## src/rtl/sr_ssp_stack_seq_pkg.sv

```systemverilog
// Shared widths, SR index of the shadow stack pointer, op and state encodings
// for the shadow-stack sequencer.
package sr_ssp_stack_seq_pkg;

   localparam int unsigned ADDR_W_DFLT   = 48;
   localparam int unsigned SR_IDX_W_DFLT = 5;
   localparam int unsigned SR_IDX_SSP    = 2;
   localparam logic [47:0] SSP_RESET     = 48'h000000000FFF;

   typedef enum logic {
      OpPush = 1'b0,
      OpPop  = 1'b1
   } stack_op_e;

   typedef enum logic [2:0] {
      StIdle,
      StRdSsp,
      StMemReq,
      StMemWait,
      StWb,
      StDone
   } seq_state_e;

endpackage

```

## src/rtl/sr_ssp_stack_seq_if.sv

```systemverilog
// Request/response, SR-file and data-memory signals of the shadow-stack sequencer.
// master is the sequencer side, slave is the surrounding pipeline/SR file/memory.
interface sr_ssp_stack_seq_if #(
   parameter int unsigned ADDR_W   = 48,
   parameter int unsigned SR_IDX_W = 5
);
   logic                iw_req_valid;
   logic                iw_req_op;
   logic [ADDR_W-1:0]   iw_req_data;
   logic                ow_req_ready;
   logic                ow_rsp_valid;
   logic [ADDR_W-1:0]   ow_rsp_data;
   logic                ow_rsp_err;
   logic [SR_IDX_W-1:0] ow_sr_read_addr;
   logic [ADDR_W-1:0]   iw_sr_read_data;
   logic [SR_IDX_W-1:0] ow_sr_write_addr;
   logic [ADDR_W-1:0]   ow_sr_write_data;
   logic                ow_sr_write_enable;
   logic                iw_sr_wb_busy;
   logic                ow_mem_valid;
   logic                ow_mem_we;
   logic [ADDR_W-1:0]   ow_mem_addr;
   logic [ADDR_W-1:0]   ow_mem_wdata;
   logic                iw_mem_ready;
   logic                iw_mem_rdata_valid;
   logic [ADDR_W-1:0]   iw_mem_rdata;

   modport master (
      input  iw_req_valid, iw_req_op, iw_req_data, iw_sr_read_data, iw_sr_wb_busy,
             iw_mem_ready, iw_mem_rdata_valid, iw_mem_rdata,
      output ow_req_ready, ow_rsp_valid, ow_rsp_data, ow_rsp_err, ow_sr_read_addr,
             ow_sr_write_addr, ow_sr_write_data, ow_sr_write_enable, ow_mem_valid,
             ow_mem_we, ow_mem_addr, ow_mem_wdata
   );

   modport slave (
      output iw_req_valid, iw_req_op, iw_req_data, iw_sr_read_data, iw_sr_wb_busy,
             iw_mem_ready, iw_mem_rdata_valid, iw_mem_rdata,
      input  ow_req_ready, ow_rsp_valid, ow_rsp_data, ow_rsp_err, ow_sr_read_addr,
             ow_sr_write_addr, ow_sr_write_data, ow_sr_write_enable, ow_mem_valid,
             ow_mem_we, ow_mem_addr, ow_mem_wdata
   );
endinterface

```

## src/rtl/sr_ssp_stack_seq.sv

```systemverilog
// Push/pop sequencer on the shadow stack: read SSP from the SR file, bounds-check,
// one memory word access, write the updated SSP back, pulse completion.
module sr_ssp_stack_seq
   import sr_ssp_stack_seq_pkg::*;
#(
   parameter int unsigned       ADDR_W    = ADDR_W_DFLT,
   parameter int unsigned       SR_IDX_W  = SR_IDX_W_DFLT,
   parameter int unsigned       SSP_IDX   = SR_IDX_SSP,
   parameter logic [ADDR_W-1:0] STACK_TOP = ADDR_W'(SSP_RESET)
) (
   input logic                iw_clk,
   input logic                iw_rst,
   sr_ssp_stack_seq_if.master bus
);

   localparam logic [ADDR_W-1:0] One = ADDR_W'(1);

   seq_state_e        state_q;
   stack_op_e         op_q;
   logic [ADDR_W-1:0] data_q;
   logic [ADDR_W-1:0] ssp_q;
   logic [ADDR_W-1:0] rdata_q;
   logic              mem_valid_q;
   logic              mem_we_q;
   logic [ADDR_W-1:0] mem_addr_q;
   logic [ADDR_W-1:0] mem_wdata_q;
   logic              rsp_valid_q;
   logic              rsp_err_q;
   logic [ADDR_W-1:0] rsp_data_q;

   logic [ADDR_W-1:0] ssp_rd;
   logic              bounds_err;

   // Empty-descending stack: SSP==0 means full, SSP==STACK_TOP means empty.
   assign ssp_rd     = bus.iw_sr_read_data;
   assign bounds_err = (op_q == OpPush) ? (ssp_rd == '0) : (ssp_rd == STACK_TOP);

   assign bus.ow_req_ready       = (state_q == StIdle);
   assign bus.ow_rsp_valid       = rsp_valid_q;
   assign bus.ow_rsp_data        = rsp_data_q;
   assign bus.ow_rsp_err         = rsp_err_q;
   assign bus.ow_sr_read_addr    = SR_IDX_W'(SSP_IDX);
   assign bus.ow_sr_write_addr   = SR_IDX_W'(SSP_IDX);
   assign bus.ow_sr_write_data   = (op_q == OpPush) ? (ssp_q - One) : (ssp_q + One);
   assign bus.ow_sr_write_enable = (state_q == StWb) && !bus.iw_sr_wb_busy;
   assign bus.ow_mem_valid       = mem_valid_q;
   assign bus.ow_mem_we          = mem_we_q;
   assign bus.ow_mem_addr        = mem_addr_q;
   assign bus.ow_mem_wdata       = mem_wdata_q;

   always_ff @(posedge iw_clk) begin
      if (iw_rst) begin
         state_q     <= StIdle;
         op_q        <= OpPush;
         data_q      <= '0;
         ssp_q       <= '0;
         rdata_q     <= '0;
         mem_valid_q <= 1'b0;
         mem_we_q    <= 1'b0;
         mem_addr_q  <= '0;
         mem_wdata_q <= '0;
         rsp_valid_q <= 1'b0;
         rsp_err_q   <= 1'b0;
         rsp_data_q  <= '0;
      end else begin
         rsp_valid_q <= 1'b0;
         rsp_err_q   <= 1'b0;
         rsp_data_q  <= '0;
         unique case (state_q)
            StIdle: begin
               if (bus.iw_req_valid) begin
                  op_q    <= stack_op_e'(bus.iw_req_op);
                  data_q  <= bus.iw_req_data;
                  state_q <= StRdSsp;
               end
            end
            StRdSsp: begin
               ssp_q <= ssp_rd;
               if (bounds_err) begin
                  rsp_valid_q <= 1'b1;
                  rsp_err_q   <= 1'b1;
                  state_q     <= StDone;
               end else begin
                  mem_valid_q <= 1'b1;
                  mem_we_q    <= (op_q == OpPush);
                  mem_addr_q  <= (op_q == OpPush) ? ssp_rd : (ssp_rd + One);
                  mem_wdata_q <= data_q;
                  state_q     <= StMemReq;
               end
            end
            StMemReq: begin
               if (bus.iw_mem_ready) begin
                  mem_valid_q <= 1'b0;
                  mem_we_q    <= 1'b0;
                  state_q     <= (op_q == OpPush) ? StWb : StMemWait;
               end
            end
            StMemWait: begin
               if (bus.iw_mem_rdata_valid) begin
                  rdata_q <= bus.iw_mem_rdata;
                  state_q <= StWb;
               end
            end
            StWb: begin
               // The SR write lands in the cycle writeback leaves the port free.
               if (!bus.iw_sr_wb_busy) begin
                  rsp_valid_q <= 1'b1;
                  rsp_data_q  <= (op_q == OpPop) ? rdata_q : '0;
                  state_q     <= StDone;
               end
            end
            StDone: begin
               state_q <= StIdle;
            end
            default: begin
               state_q <= StIdle;
            end
         endcase
      end
   end

endmodule
```

## src/flat_wrapper.sv

```systemverilog
// flat-port wrapper written by rule: the top's interface ports become plain ports
module sr_ssp_stack_seq_flat import sr_ssp_stack_seq_pkg::*;
#(
   parameter int unsigned       ADDR_W    = ADDR_W_DFLT,
   parameter int unsigned       SR_IDX_W  = SR_IDX_W_DFLT,
   parameter int unsigned       SSP_IDX   = SR_IDX_SSP,
   parameter logic [ADDR_W-1:0] STACK_TOP = ADDR_W'(SSP_RESET)
)
  (iw_clk, iw_rst, bus_iw_req_valid, bus_iw_req_op, bus_iw_req_data, bus_iw_sr_read_data, bus_iw_sr_wb_busy, bus_iw_mem_ready, bus_iw_mem_rdata_valid, bus_iw_mem_rdata, bus_ow_req_ready, bus_ow_rsp_valid, bus_ow_rsp_data, bus_ow_rsp_err, bus_ow_sr_read_addr, bus_ow_sr_write_addr, bus_ow_sr_write_data, bus_ow_sr_write_enable, bus_ow_mem_valid, bus_ow_mem_we, bus_ow_mem_addr, bus_ow_mem_wdata);
  sr_ssp_stack_seq_if #(.ADDR_W(ADDR_W), .SR_IDX_W(SR_IDX_W)) bus_i ();
  input logic iw_clk;
  input logic iw_rst;
  input wire logic [$bits(bus_i.iw_req_valid)-1:0] bus_iw_req_valid;
  input wire logic [$bits(bus_i.iw_req_op)-1:0] bus_iw_req_op;
  input wire logic [$bits(bus_i.iw_req_data)-1:0] bus_iw_req_data;
  input wire logic [$bits(bus_i.iw_sr_read_data)-1:0] bus_iw_sr_read_data;
  input wire logic [$bits(bus_i.iw_sr_wb_busy)-1:0] bus_iw_sr_wb_busy;
  input wire logic [$bits(bus_i.iw_mem_ready)-1:0] bus_iw_mem_ready;
  input wire logic [$bits(bus_i.iw_mem_rdata_valid)-1:0] bus_iw_mem_rdata_valid;
  input wire logic [$bits(bus_i.iw_mem_rdata)-1:0] bus_iw_mem_rdata;
  output wire logic [$bits(bus_i.ow_req_ready)-1:0] bus_ow_req_ready;
  output wire logic [$bits(bus_i.ow_rsp_valid)-1:0] bus_ow_rsp_valid;
  output wire logic [$bits(bus_i.ow_rsp_data)-1:0] bus_ow_rsp_data;
  output wire logic [$bits(bus_i.ow_rsp_err)-1:0] bus_ow_rsp_err;
  output wire logic [$bits(bus_i.ow_sr_read_addr)-1:0] bus_ow_sr_read_addr;
  output wire logic [$bits(bus_i.ow_sr_write_addr)-1:0] bus_ow_sr_write_addr;
  output wire logic [$bits(bus_i.ow_sr_write_data)-1:0] bus_ow_sr_write_data;
  output wire logic [$bits(bus_i.ow_sr_write_enable)-1:0] bus_ow_sr_write_enable;
  output wire logic [$bits(bus_i.ow_mem_valid)-1:0] bus_ow_mem_valid;
  output wire logic [$bits(bus_i.ow_mem_we)-1:0] bus_ow_mem_we;
  output wire logic [$bits(bus_i.ow_mem_addr)-1:0] bus_ow_mem_addr;
  output wire logic [$bits(bus_i.ow_mem_wdata)-1:0] bus_ow_mem_wdata;
  assign bus_i.iw_req_valid = bus_iw_req_valid;
  assign bus_i.iw_req_op = bus_iw_req_op;
  assign bus_i.iw_req_data = bus_iw_req_data;
  assign bus_i.iw_sr_read_data = bus_iw_sr_read_data;
  assign bus_i.iw_sr_wb_busy = bus_iw_sr_wb_busy;
  assign bus_i.iw_mem_ready = bus_iw_mem_ready;
  assign bus_i.iw_mem_rdata_valid = bus_iw_mem_rdata_valid;
  assign bus_i.iw_mem_rdata = bus_iw_mem_rdata;
  assign bus_ow_req_ready = bus_i.ow_req_ready;
  assign bus_ow_rsp_valid = bus_i.ow_rsp_valid;
  assign bus_ow_rsp_data = bus_i.ow_rsp_data;
  assign bus_ow_rsp_err = bus_i.ow_rsp_err;
  assign bus_ow_sr_read_addr = bus_i.ow_sr_read_addr;
  assign bus_ow_sr_write_addr = bus_i.ow_sr_write_addr;
  assign bus_ow_sr_write_data = bus_i.ow_sr_write_data;
  assign bus_ow_sr_write_enable = bus_i.ow_sr_write_enable;
  assign bus_ow_mem_valid = bus_i.ow_mem_valid;
  assign bus_ow_mem_we = bus_i.ow_mem_we;
  assign bus_ow_mem_addr = bus_i.ow_mem_addr;
  assign bus_ow_mem_wdata = bus_i.ow_mem_wdata;
  sr_ssp_stack_seq #(.ADDR_W(ADDR_W), .SR_IDX_W(SR_IDX_W), .SSP_IDX(SSP_IDX), .STACK_TOP(STACK_TOP)) u_core (.iw_clk(iw_clk), .iw_rst(iw_rst), .bus(bus_i));
endmodule
```

## config.mk

```make
export PLATFORM = ihp-sg13g2
export DESIGN_NAME = sr_ssp_stack_seq_flat
export DESIGN_NICKNAME = d
export VERILOG_FILES = /design/src/rtl/sr_ssp_stack_seq_pkg.sv /design/src/rtl/sr_ssp_stack_seq_if.sv /design/src/rtl/sr_ssp_stack_seq.sv /design/src/flat_wrapper.sv
export SDC_FILE = /design/constraint.sdc
export NUM_CORES = 1
export LEC_CHECK = 0
export ABC_AREA = 1
export BUFFER_PORTS_ARGS = -buffer_cell sg13g2_buf_2
export CAP_MARGIN = 10
export CELL_PAD_IN_SITES_DETAIL_PLACEMENT = 2
export CELL_PAD_IN_SITES_GLOBAL_PLACEMENT = 2
export CORE_MARGIN = 24
export CORE_UTILIZATION = 35
export CTS_CLUSTER_SIZE = 7
export DETAILED_ROUTE_END_ITERATION = 7
export PLACE_DENSITY_LB_ADDON = 0.2
export SYNTH_ARGS = -nofsm -noshare
export SYNTH_HDL_FRONTEND = slang
export SYNTH_SLANG_ARGS = --single-unit
export TNS_END_PERCENT = 5
```

## constraint.sdc

```tcl
create_clock -name iw_clk -period 2.9 [get_ports iw_clk]
set_clock_uncertainty 0.05 [all_clocks]
set_input_delay 0.29 -clock iw_clk [delete_from_list [all_inputs] [get_ports iw_clk]]
set_output_delay 0.29 -clock iw_clk [all_outputs]
set_load 0.01 [all_outputs]
```

Yosys cells after proc, flatten, opt, wreduce, memory -nomap -nowiden
Index checks and enable logic that the tools add are counted.
- add/subtract/negate cells: 3
- reduce and logical (&&, ||, !) cells: 12
- equal/unequal tests: 10
- bitwise gates (word level): 4
- muxes and demuxes: 18
- operator list (operator ; count):
    $add A48 B1 Y48 const B ; 2
    $mux W48 ; 2
    $eq A48 B12 Y1 const B ; 1
    $logic_not A48 Y1 ; 1
    $sub A48 B1 Y48 const B ; 1
    $mux W3 ; 6
    $pmux W3 S5 ; 1
    $ne A2 B2 Y1 const B ; 5
    $eq A3 B2 Y1 const B ; 2
    $mux W1 ; 6
    $pmux W1 S2 ; 3
    $reduce_and A2 Y1 ; 3
    $not A1 Y1 ; 4
    $reduce_and A4 Y1 ; 1
    $reduce_or A4 Y1 ; 1
    $eq A3 B1 Y1 const B ; 1
    $eq A3 B3 Y1 const B ; 1
    $logic_not A3 Y1 ; 1
    $reduce_and A3 Y1 ; 1
    $reduce_bool A2 Y1 ; 1
    $reduce_or A2 Y1 ; 1
    $logic_and A1 B1 Y1 ; 1
    $logic_not A1 Y1 ; 1
- register bits: 296
- logic and storage cells: 59
- output and inout port bits: 208

Longest topological paths before layout
Gate-level depths: netlist of the first run.
- depth after elaboration: 4
- depth in mapped cells: 30
- gate-level depth less buffers: 30

Least setup slack after synthesis of the first run
No wires, ideal clock.
- path kind: input port to flip-flop
- from: in bus_iw_sr_read_data[1]
- to: reg u_core.mem_addr_q[47] (netlist: u_core.bus.ow_mem_addr[47])
- library setup time: 0.124 ns
- data required time: 2.726 ns
- setup slack: 0.233 ns
- buffers on the path: 0
- data arrival time: 2.492 ns
- stages: 24
- cells stage by stage: nand3_1 -> nor2_2 -> nand3_1 -> nor2_2 -> nand2_2 -> nor2_2 -> nand2_2 -> nor2_2 -> nand2_2 -> nor2_2 -> and2_2 -> nand2_2 -> nor2_2 -> nand4_1 -> nand3b_1 -> nor3_2 -> and2_2 -> nand2_2 -> inv_4 -> nand2_2 -> nor3_2 -> nand3_1 -> xnor2_1 -> a21oi_1
- word-level cells in the longest chain between the ends: 4
- RTL lines (element ; line ; source):
    start: declaration ; flat_wrapper.sv:16 ; input wire logic [$bits(bus_i.iw_sr_read_data)-1:0] bus_iw_sr_read_data;
    branches (longest 4 deep; another with $add A48 B1 Y48) ; -- ;
    end signal: assignment ; sr_ssp_stack_seq.sv:86 ; mem_addr_q <= (op_q == OpPush) ? ssp_rd : (ssp_rd + One);
    end: declaration ; sr_ssp_stack_seq.sv:25 ; logic [ADDR_W-1:0] mem_addr_q;
Several ways; the timed one is not identified.
A chain may end at the register's enable or synchronous reset.

==> results_dict.tcl, run 1 <==
set metrics [dict create \
    yosysUniqueCellTypes 29 \
    yosysMostFrequentCell "dfrbpq_1" \
    core_sq_mm 0.0751 \
    start_util_pct 35.5 \
    synth_area_leader_cell "dfrbpq_1" \
    antenna_found_initial 0 \
    drv_slew 0 \
    wl_metal3_um 33600 \
    max_freq_ghz 0.320 \
    gp_congestion 0.562 \
    nets 2680 \
    crit_required_ps 3060 \
    clk_path_buf_depth 3 \
    antenna_cells 0 \
    hold_path.class "primary input to flop" \
    cp_max_fo 7 \
    num_rows 72 \
    grt_pass1_vias 15012 \
    sequentialPowerShare_pct 39.5 \
    r2r_cells 27 \
    wl_metal2_um 42900 \
    clk_pin_slew_worst_paths_ps 30 \
    synthTopCellsByArea "dfrbpq_1 54%, a21oi_1 10%, o21ai_1 9.2%" \
    ys_seq_area_share_pct 54.3 \
    netlist.area_leader.share_pct 54.3 \
    cts.sinks 296 \
    ios 359 \
    failed_checks "negative setup slack" \
    max_stage_delay_ps 190 \
    wl_per_cell_um 30.6 \
    crit_top_cell "nor2_2" \
    fin_crit_sh_pct 108 \
    syn_inst 1710 \
    clockRootBuffer "buf_8" \
    die_height_um 324 \
    rr_startpoint "u_core.op_q" \
    wl_metal4_um 880 \
    grt_pass1_wl_um 115000 \
    slowest_stage "dfrbpq_2" \
    cts_tree "done" \
    hold_viol_final 0 \
    drv_fanout 0 \
    max-cap-violations 0 \
    rrSetupSlack_ps -220 \
    layout-drive-gt1-share_pct 20.7 \
    fin_ws_ps -225 \
    drt-vias-per-instance 5.29 \
    drt-pass1-iter-count 5 \
    rsz0062_at_grt "yes" \
    fp.dieW_um 324 \
    outcome "finished, violations left" \
    power.internal_w 0.0127 \
    mappedNetlistArea_sq_mm 0.0267 \
    grt_max_degree 9 \
    dieArea_sq_mm 0.105 \
    min_period_ps 3120 \
    synth_flop_cell "dfrbpq_1" \
    tap_cells 0 \
    fin_util_pct 47.5 \
    crit_path_start "u_core.op_q" \
    p_comb_share_pct 39.3 \
    power_leakage_nw 2590 \
    reg2reg_to "u_core.bus.ow_mem_addr[44]" \
    finalPower_w 0.0189 \
    tightest_slew_ps 375 \
    track_usage_pct 9.37 \
    post-place-ws_ps -121 \
    end_kind "flop" \
    critPathCapture "u_core.bus.ow_mem_addr[44]" \
    worstPathArrival_ps 3290 \
    worstSetupPathType "flop to flop" \
    ant_nets 0 \
    area_delta_synth_final_pct 33.8 \
    hpwlAfterDp_um 63000 \
    syn-mean-instance-area_sq_um 15.6 \
    switchingPower_w 0.00615 \
    num-fill-cells 4999 \
    worst_ir_drop_vdd_mv 28.2 \
    drc 0 \
    p_per_area_mw_per_mm2 529 \
    clkPwrFrac_pct 21.2 \
    yosys-top-cells-count "296 x dfrbpq_1, 293 x a21oi_1, 271 x o21ai_1, 248 x inv_1, 126 x nor2_1" \
    hold_buffers 0 \
    clock_latency_ps 340 \
    port_buffers 348 \
    p_sw_share_pct 32.6 \
    overflow 0 \
    synth_seq_cells 296 \
    slew_headroom_pct 85.1 \
    startpoint_type "flop" \
    via_count 13398 \
    drt_iter0_drc 669 \
    wl_um 77400 \
    numCtsBuffers 52 \
    yosys_warnings 1 \
    cts.htree.levels 3 \
    setup_viol 18 \
]
## per-stage QoR
stage / hold WS [ps] / area (sq um) / std cells / setup TNS, ps
floorplan: 204 / 28900 / 2014 / 0
detailed placement: 215 / 32600 / 2426 / -561
global route: 58.4 / 35700 / 2533 / -12030
finish: 105 / 35700 / 2533 / -1920
CTS: 69.4 / 35500 / 2518 / -2380
global placement: 209 / 32600 / 2426 / 0
## layer usage
metal | up-vias | global-route usage (%) | share of wire (%)
Metal1 | 7144 | - | -
Metal2 | 6142 | 23.5 | 55
Metal3 | 112 | 14.8 | 43
Metal4 | 0 | 0 | 1.1
Metal5 | - | 0 | 0
## area by class of cell
type | count | area, sq um | share of cell area [%]
repair buffers | 569 | 4890 | 13.7
inverters | 249 | 1360 | 3.81
clock buffers | 58 | 2430 | 6.82
tie cells | 306 | 2220 | 6.22
flip-flops and latches | 296 | 14500 | 40.6
multi-input cells | 1055 | 10300 | 28.8
## cells in the final DEF (no fill, tap or decap), types with 13 or more instances in the layout
cell type | synthesis | routed
and2_1 | 14 | 14
dfrbpq_1 | 296 | 295
xnor2_1 | 120 | 120
buf_1 | 107 | 199
buf_8 | 0 | 14
nand2_1 | 100 | 38
nand3_1 | 32 | 32
buf_2 | 1 | 362
nor4_1 | 13 | 13
xor2_1 | 13 | 13
nand2_2 | 8 | 70
buf_16 | 0 | 49
nor2_1 | 126 | 122
o21ai_1 | 271 | 271
nor3_1 | 22 | 20
tiehi | 1 | 298
inv_1 | 248 | 248
nor2_2 | 9 | 13
a21oi_1 | 293 | 291
## power groups by stage
stage	clock network (W)	registers, W	logic [W]
after floorplan	0	0.00744	0.00367
after global placement	0	0.00747	0.00655
after detailed placement	0	0.00750	0.00672
after CTS	0.00405	0.00747	0.00727
after global routing	0.00421	0.00753	0.00835
final	0.00401	0.00745	0.00741
## sequential cells by signal, summed over array words and instances (netlist names)
name	flops
u_core.bus.ow_mem_addr	48
u_core.bus.ow_mem_valid	1
u_core.bus.ow_mem_wdata	48
u_core.bus.ow_mem_we	1
u_core.bus.ow_rsp_data	48
u_core.bus.ow_rsp_err	1
u_core.bus.ow_rsp_valid	1
u_core.data_q	48
u_core.op_q	1
u_core.rdata_q	48
u_core.ssp_q	48
u_core.state_q	3
## timing repair
item                       CTS  global route
gates cloned                 0             0
pin swaps                   11            15
gates resized for setup     60            27
setup endpoints to repair   24            65
setup buffers               34            32
## how the worst min path moves through the flow
stage | slack, ps | to | cells after the start | start
floorplan | 200 | u_core.bus.ow_rsp_data[0] | 2 | u_core.rdata_q[0]
global placement | 210 | u_core.bus.ow_rsp_data[38] | 2 | u_core.rdata_q[38]
detailed placement | 220 | u_core.bus.ow_rsp_data[19] | 2 | u_core.rdata_q[19]
CTS | 70 | u_core.rdata_q[8] | 3 | bus_iw_mem_rdata[8]
global route | 60 | u_core.data_q[15] | 3 | bus_iw_req_data[15]
finish | 110 | u_core.ssp_q[13] | 3 | bus_iw_sr_read_data[13]
## worst max-delay path: cells and delay by family (launching register included)
family / cells / cell delay (ps)
AND/OR/NAND/NOR: 23 / 2390
flip-flops: 1 / 190
buffers and inverters: 2 / 190
XOR/XNOR: 1 / 120
AO/OA/AOI/OAI: 1 / 70
## kinds of logic after synthesis
family	share of synthesized area [%]
other	0.0544
flip-flops	54.3
AO/OA/AOI/OAI	19.5
buffers and inverters	8.04
XOR/XNOR	7.24
AND/OR/NAND/NOR	10.8
No activity file was read; power rests on OpenSTA's default activity.
==> run 2, diff against run 1 <==
--- a/config.mk
+++ b/config.mk
@@ -10,6 +10,7 @@
 export CAP_MARGIN = 10
 export CELL_PAD_IN_SITES_DETAIL_PLACEMENT = 2
 export CELL_PAD_IN_SITES_GLOBAL_PLACEMENT = 2
+export CORE_ASPECT_RATIO = 1.75
 export CORE_MARGIN = 24
 export CORE_UTILIZATION = 35
 export CTS_CLUSTER_SIZE = 7
==> run 2 against run 1 <==
Against the previous run:
- the run still ends with negative setup slack unresolved
- global-route usage barely moved
- core utilization rose by 0.17 points
- cell area about the same
- worst setup slack better by 65 ps
- sequential share of layout area about the same
- non-clock buffer count fell by 26
- via count is 1.6% lower
- clock power rose by 6.2%
- register-to-register slack better by 60 ps
- sequential cell count unchanged
- maximum frequency grew 2.1%
- largest power group unchanged
- combinational power about the same
==> results_dict.tcl, run 2 (synthesis gave the netlist of run 1 again) <==
set metrics [dict create \
    max_stage_delay_ps 220 \
    hold_viol_final 0 \
    crit_top_cell "nor2_2" \
    overflow 0 \
    cts_tree "done" \
    startpoint_type "flop" \
    cp_max_fo 7 \
    rr_startpoint "u_core.op_q" \
    grt_pass1_vias 14924 \
    nets 2654 \
    worst_ir_drop_vdd_mv 17.1 \
    drt_iter0_drc 569 \
    ant_nets 0 \
    die_height_um 413 \
    failed_checks "negative setup slack" \
    cts.htree.levels 3 \
    fin_crit_sh_pct 106 \
    worstSetupPathType "flop to flop" \
    hold_buffers 0 \
    post-place-ws_ps -117 \
    clk_path_buf_depth 3 \
    drt-vias-per-instance 5.26 \
    core_sq_mm 0.0748 \
    clock_latency_ps 280 \
    power_leakage_nw 2570 \
    wl_per_cell_um 30.2 \
    layout-drive-gt1-share_pct 20.9 \
    numCtsBuffers 52 \
    min_period_ps 3060 \
    drc 0 \
    grt_max_degree 9 \
    postLayoutCellArea_sq_mm 0.0357 \
    hpwlAfterDp_um 61900 \
    rsz0062_at_grt "yes" \
    crit_path_start "u_core.op_q" \
    crit_required_ps 3010 \
    finalPower_w 0.0191 \
    final_common_cell "buf_2" \
    clk_pin_slew_worst_paths_ps 20 \
    via_count 13179 \
    p_per_area_mw_per_mm2 535 \
    fp.dieW_um 257 \
    slowest_stage "dfrbpq_2" \
    grt_pass1_wl_um 113000 \
    path_buf_inv 1 \
    num_rows 95 \
    antenna_cells 0 \
    drv_slew 0 \
    track_usage_pct 9.37 \
    dieArea_sq_mm 0.106 \
    wl_um 75600 \
    layout_common_cells "358 x buf_2, 298 x tiehi, 295 x dfrbpq_1, 288 x a21oi_1, 271 x o21ai_1" \
    drv_fanout 0 \
    ios 359 \
    outcome "finished, violations left" \
    fin_ws_ps -160 \
    end_kind "flop" \
    clockRootBuffer "buf_16" \
    start_util_pct 35.7 \
    slew_headroom_pct 79.9 \
    worstHoldStart "bus_iw_mem_rdata[11]" \
    setup_viol 15 \
    gp_congestion 0.582 \
    antenna_found_initial 0 \
    port_buffers 348 \
    tightest_slew_ps 503 \
    hold_path.class "primary input to flop" \
    cts.sinks 296 \
    max-cap-violations 0 \
    max_freq_ghz 0.327 \
    critical-path-top-delay-family "simple AND/OR/NAND/NOR gates" \
    area_delta_synth_final_pct 33.7 \
    fin_tns_setup_ps -1300 \
    drt-pass1-iter-count 4 \
    placed_cell_area_sq_mm 0.0325 \
    worstPathArrival_ps 3170 \
    tap_cells 0 \
]
[run 2: where the power goes]
group / switching, W / internal [W]
Clock: 0.00135 / 0.00290
Combinational: 0.00450 / 0.00290
Sequential: 0.000422 / 0.00701
Total: 0.00627 / 0.0128
[run 2: per-stage QoR]
| step | utilization, % | hold WS, ps | std cells |
|---|---|---|---|
| after floorplan | - | 204 | 2014 |
| after global placement | 43.4 | 212 | 2418 |
| after detailed placement | 43.4 | 216 | 2418 |
| after CTS | 47.6 | 114 | 2510 |
| after global routing | 47.7 | 113 | 2507 |
| final | 47.7 | 170 | 2507 |
[run 2: final timing paths]
path | end | slack, ps | cells past startpoint
min reg2reg | u_core.bus.ow_rsp_data[36] | 220 | 2
min | u_core.rdata_q[11] | 170 | 3
max | u_core.bus.ow_mem_addr[44] | -160 | 26
max reg2reg | u_core.bus.ow_mem_addr[44] | -160 | 26
[run 2: what timing repair did]
action / in CTS / in global routing
endpoints found under the setup margin: 24 / 42
resized for setup: 69 / 22
setup buffers: 34 / 9
pin swaps: 7 / 8
[run 2: cell type report]
cell class,instances,area [sq um]
Fill cell,4960,39100
Sequential cell,296,14500
Multi-Input combinational cell,1055,10300
Timing Repair Buffer,543,4650
Clock buffer,58,2630
Tie cell,306,2220
Inverter,249,1370
[run 2: routing by layer]
metal	vias to the layer above	wire, um	GRT usage, %
Metal2	5952	40300	22.9
Metal5	-	0	0
Metal1	7115	-	-
Metal3	112	34100	14.9
Metal4	0	1330	0.433
[run 2: worst reg2reg max path, stage by stage, from the launching register on]
cell      delay [ps]
dfrbpq_2         220
buf_8            100
nand3_1          110
nor2_2            70
nand3_1          110
nor2_2           100
nand2_2           70
nor2_2            90
nand2_2           80
nor2_2            80
nand2_2           70
nor2_2           100
and2_2           140
nand2_2           70
nor2_2           100
nand2_2           80
nor2_2           100
nand2_2           80
nor2_2            60
nand3_1          150
nor3_2           140
nand4_1          150
nor2_2           110
nand3_1          210
nor3_2           120
xnor2_1          120
a21oi_2           70
==> run 3, diff against run 2 <==
--- a/config.mk
+++ b/config.mk
@@ -16,6 +16,7 @@
 export CTS_CLUSTER_SIZE = 7
 export DETAILED_ROUTE_END_ITERATION = 7
 export PLACE_DENSITY_LB_ADDON = 0.2
+export SETUP_SLACK_MARGIN = 0.2
 export SYNTH_ARGS = -nofsm -noshare
 export SYNTH_HDL_FRONTEND = slang
 export SYNTH_SLANG_ARGS = --single-unit
==> run 3 against run 2 <==
Against the previous run:
- the flow still finishes with violations (negative setup slack)
- combinational power increased by 7.0%
- first-iteration DRC count grew 4.7%
- cell area is 1.2% higher
- wire length grew 2.2%
- sequential share of layout area decreased by 0.50 points
- register-to-register slack worse by 90 ps
- sequential cell count unchanged
- via count grew 2.2%
==> results_dict.tcl, run 3 (synthesis gave the netlist of run 1 again) <==
set metrics [dict create \
    critical-path-top-delay-family "buffers and inverters" \
    final_common_cell "buf_2" \
    core_sq_mm 0.0748 \
    ant_nets 0 \
    clk_path_buf_depth 3 \
    via_count 13471 \
    gp_congestion 0.582 \
    fp.dieW_um 257 \
    path_buf_inv 32 \
    overflow 0 \
    grt_pass1_vias 14932 \
    clk_pin_slew_worst_paths_ps 20 \
    numCtsBuffers 52 \
    crit_top_cell "buf_1" \
    slowest_stage "dfrbpq_1" \
    antenna_cells 0 \
    max_stage_delay_ps 170 \
    drv_slew 0 \
    antenna_found_initial 0 \
    wl_per_cell_um 30.4 \
    dieArea_sq_mm 0.106 \
    dp_cells 2418 \
    drt_iter0_drc 596 \
    hold_viol_final 0 \
    tap_cells 0 \
    outcome "finished, violations left" \
    die_height_um 413 \
    hpwlAfterDp_um 61900 \
    hold_buffers 0 \
    start_util_pct 35.7 \
    area_delta_synth_final_pct 35.4 \
    grt_max_degree 9 \
    startpoint_type "flop" \
    port_buffers 348 \
    wl_um 77300 \
    placed_cell_area_sq_mm 0.0325 \
    worstPathArrival_ps 3190 \
    cts.htree.levels 3 \
    clockRootBuffer "buf_16" \
    cts_tree "done" \
    drt-vias-per-instance 5.29 \
    failed_checks "negative setup slack" \
    cp_max_fo 3 \
    clock_latency_ps 280 \
    drt-pass1-iter-count 4 \
    cts.sinks 296 \
    layout-drive-gt1-share_pct 21.2 \
    fin_crit_sh_pct 122 \
    worst_ir_drop_vdd_mv 17.4 \
    nets 2692 \
    setup_viol 26 \
    drc 0 \
    end_kind "output pin" \
    postLayoutCellArea_sq_mm 0.0361 \
    num_rows 95 \
    crit_required_ps 2560 \
    fin_cells 2545 \
    grt_pass1_wl_um 113000 \
    fin_ws_ps -629 \
    max_freq_ghz 0.283 \
    ios 359 \
    slew_headroom_pct 80.1 \
    layout_common_cells "365 x buf_2, 298 x tiehi, 295 x dfrbpq_1, 288 x a21oi_1, 271 x o21ai_1" \
    tightest_slew_ps 499 \
    track_usage_pct 9.39 \
    drv_fanout 0 \
    p_per_area_mw_per_mm2 543 \
    worstSetupPathType "flop to output pin" \
    power_leakage_nw 2550 \
    whs_ps 169 \
    rsz0062_at_grt "yes" \
    min_period_ps 3530 \
    hold_path.class "primary input to flop" \
    max-cap-violations 0 \
]
[run 3: cell types whose count changed in the layout (fill, tap and decap cells not counted)]
cell	delta
buf_2	+7
nand2_2	-1
nor2_1	-1
buf_4	-1
buf_8	+10
nor2_2	+1
nand2_1	+1
buf_1	+22
[run 3: final timing paths]
kind	startpoint	end	slack, ps	cells past startpoint
worst min-delay path	bus_iw_mem_rdata[11]	u_core.rdata_q[11]	170	3
worst min register to register	u_core.rdata_q[36]	u_core.bus.ow_rsp_data[36]	220	2
worst max-delay path	u_core.ssp_q[1]	bus_ow_sr_write_data[2]	-630	35
worst max register to register	u_core.op_q	u_core.bus.ow_mem_addr[44]	-250	27
[run 3: routing by layer]
metal	wire [um]	global-route usage, %	vias to the layer above
Metal1	-	-	7195
Metal2	41300	23.0	6146
Metal3	34500	14.9	128
Metal4	1460	0.433	2
Metal5	6	0	-
[run 3: final cells by class]
| type | count | area, sq um |
|---|---|---|
| fill | 4945 | 38700 |
| timing repair buffer | 581 | 5100 |
| clock buffer | 58 | 2630 |
| inverter | 249 | 1370 |
| sequential | 296 | 14500 |
| multi-input combinational | 1055 | 10300 |
| tie | 306 | 2220 |
[run 3: metrics by stage]
stage                     utilization [%]  total power (W)  worst slack [ps]  TNS, ps
final                                48.3           0.0196              -629    -5010
after global routing                 48.3           0.0208              -962   -15110
after detailed placement             43.4           0.0144              -117     -717
after CTS                            47.6           0.0192             -78.7     -390
after floorplan                         -           0.0111               233        0
after global placement               43.4           0.0142             -1.39    -1.39
[run 3: worst min-delay path, stage by stage]
cell and delay [ps]:
buf_2 60, o21ai_1 80, a21oi_1 30
[run 3: power by group]
group          switching (W)  internal [W]
registers           0.000424       0.00701
logic                0.00467       0.00325
clock network        0.00135       0.00290
total                0.00645        0.0132
[run 3: repair_timing]
action                     in CTS  in global routing
resized for setup              70                 47
setup endpoints to repair      41                 54
setup buffers                  37                 32
pin swaps                      13                 11
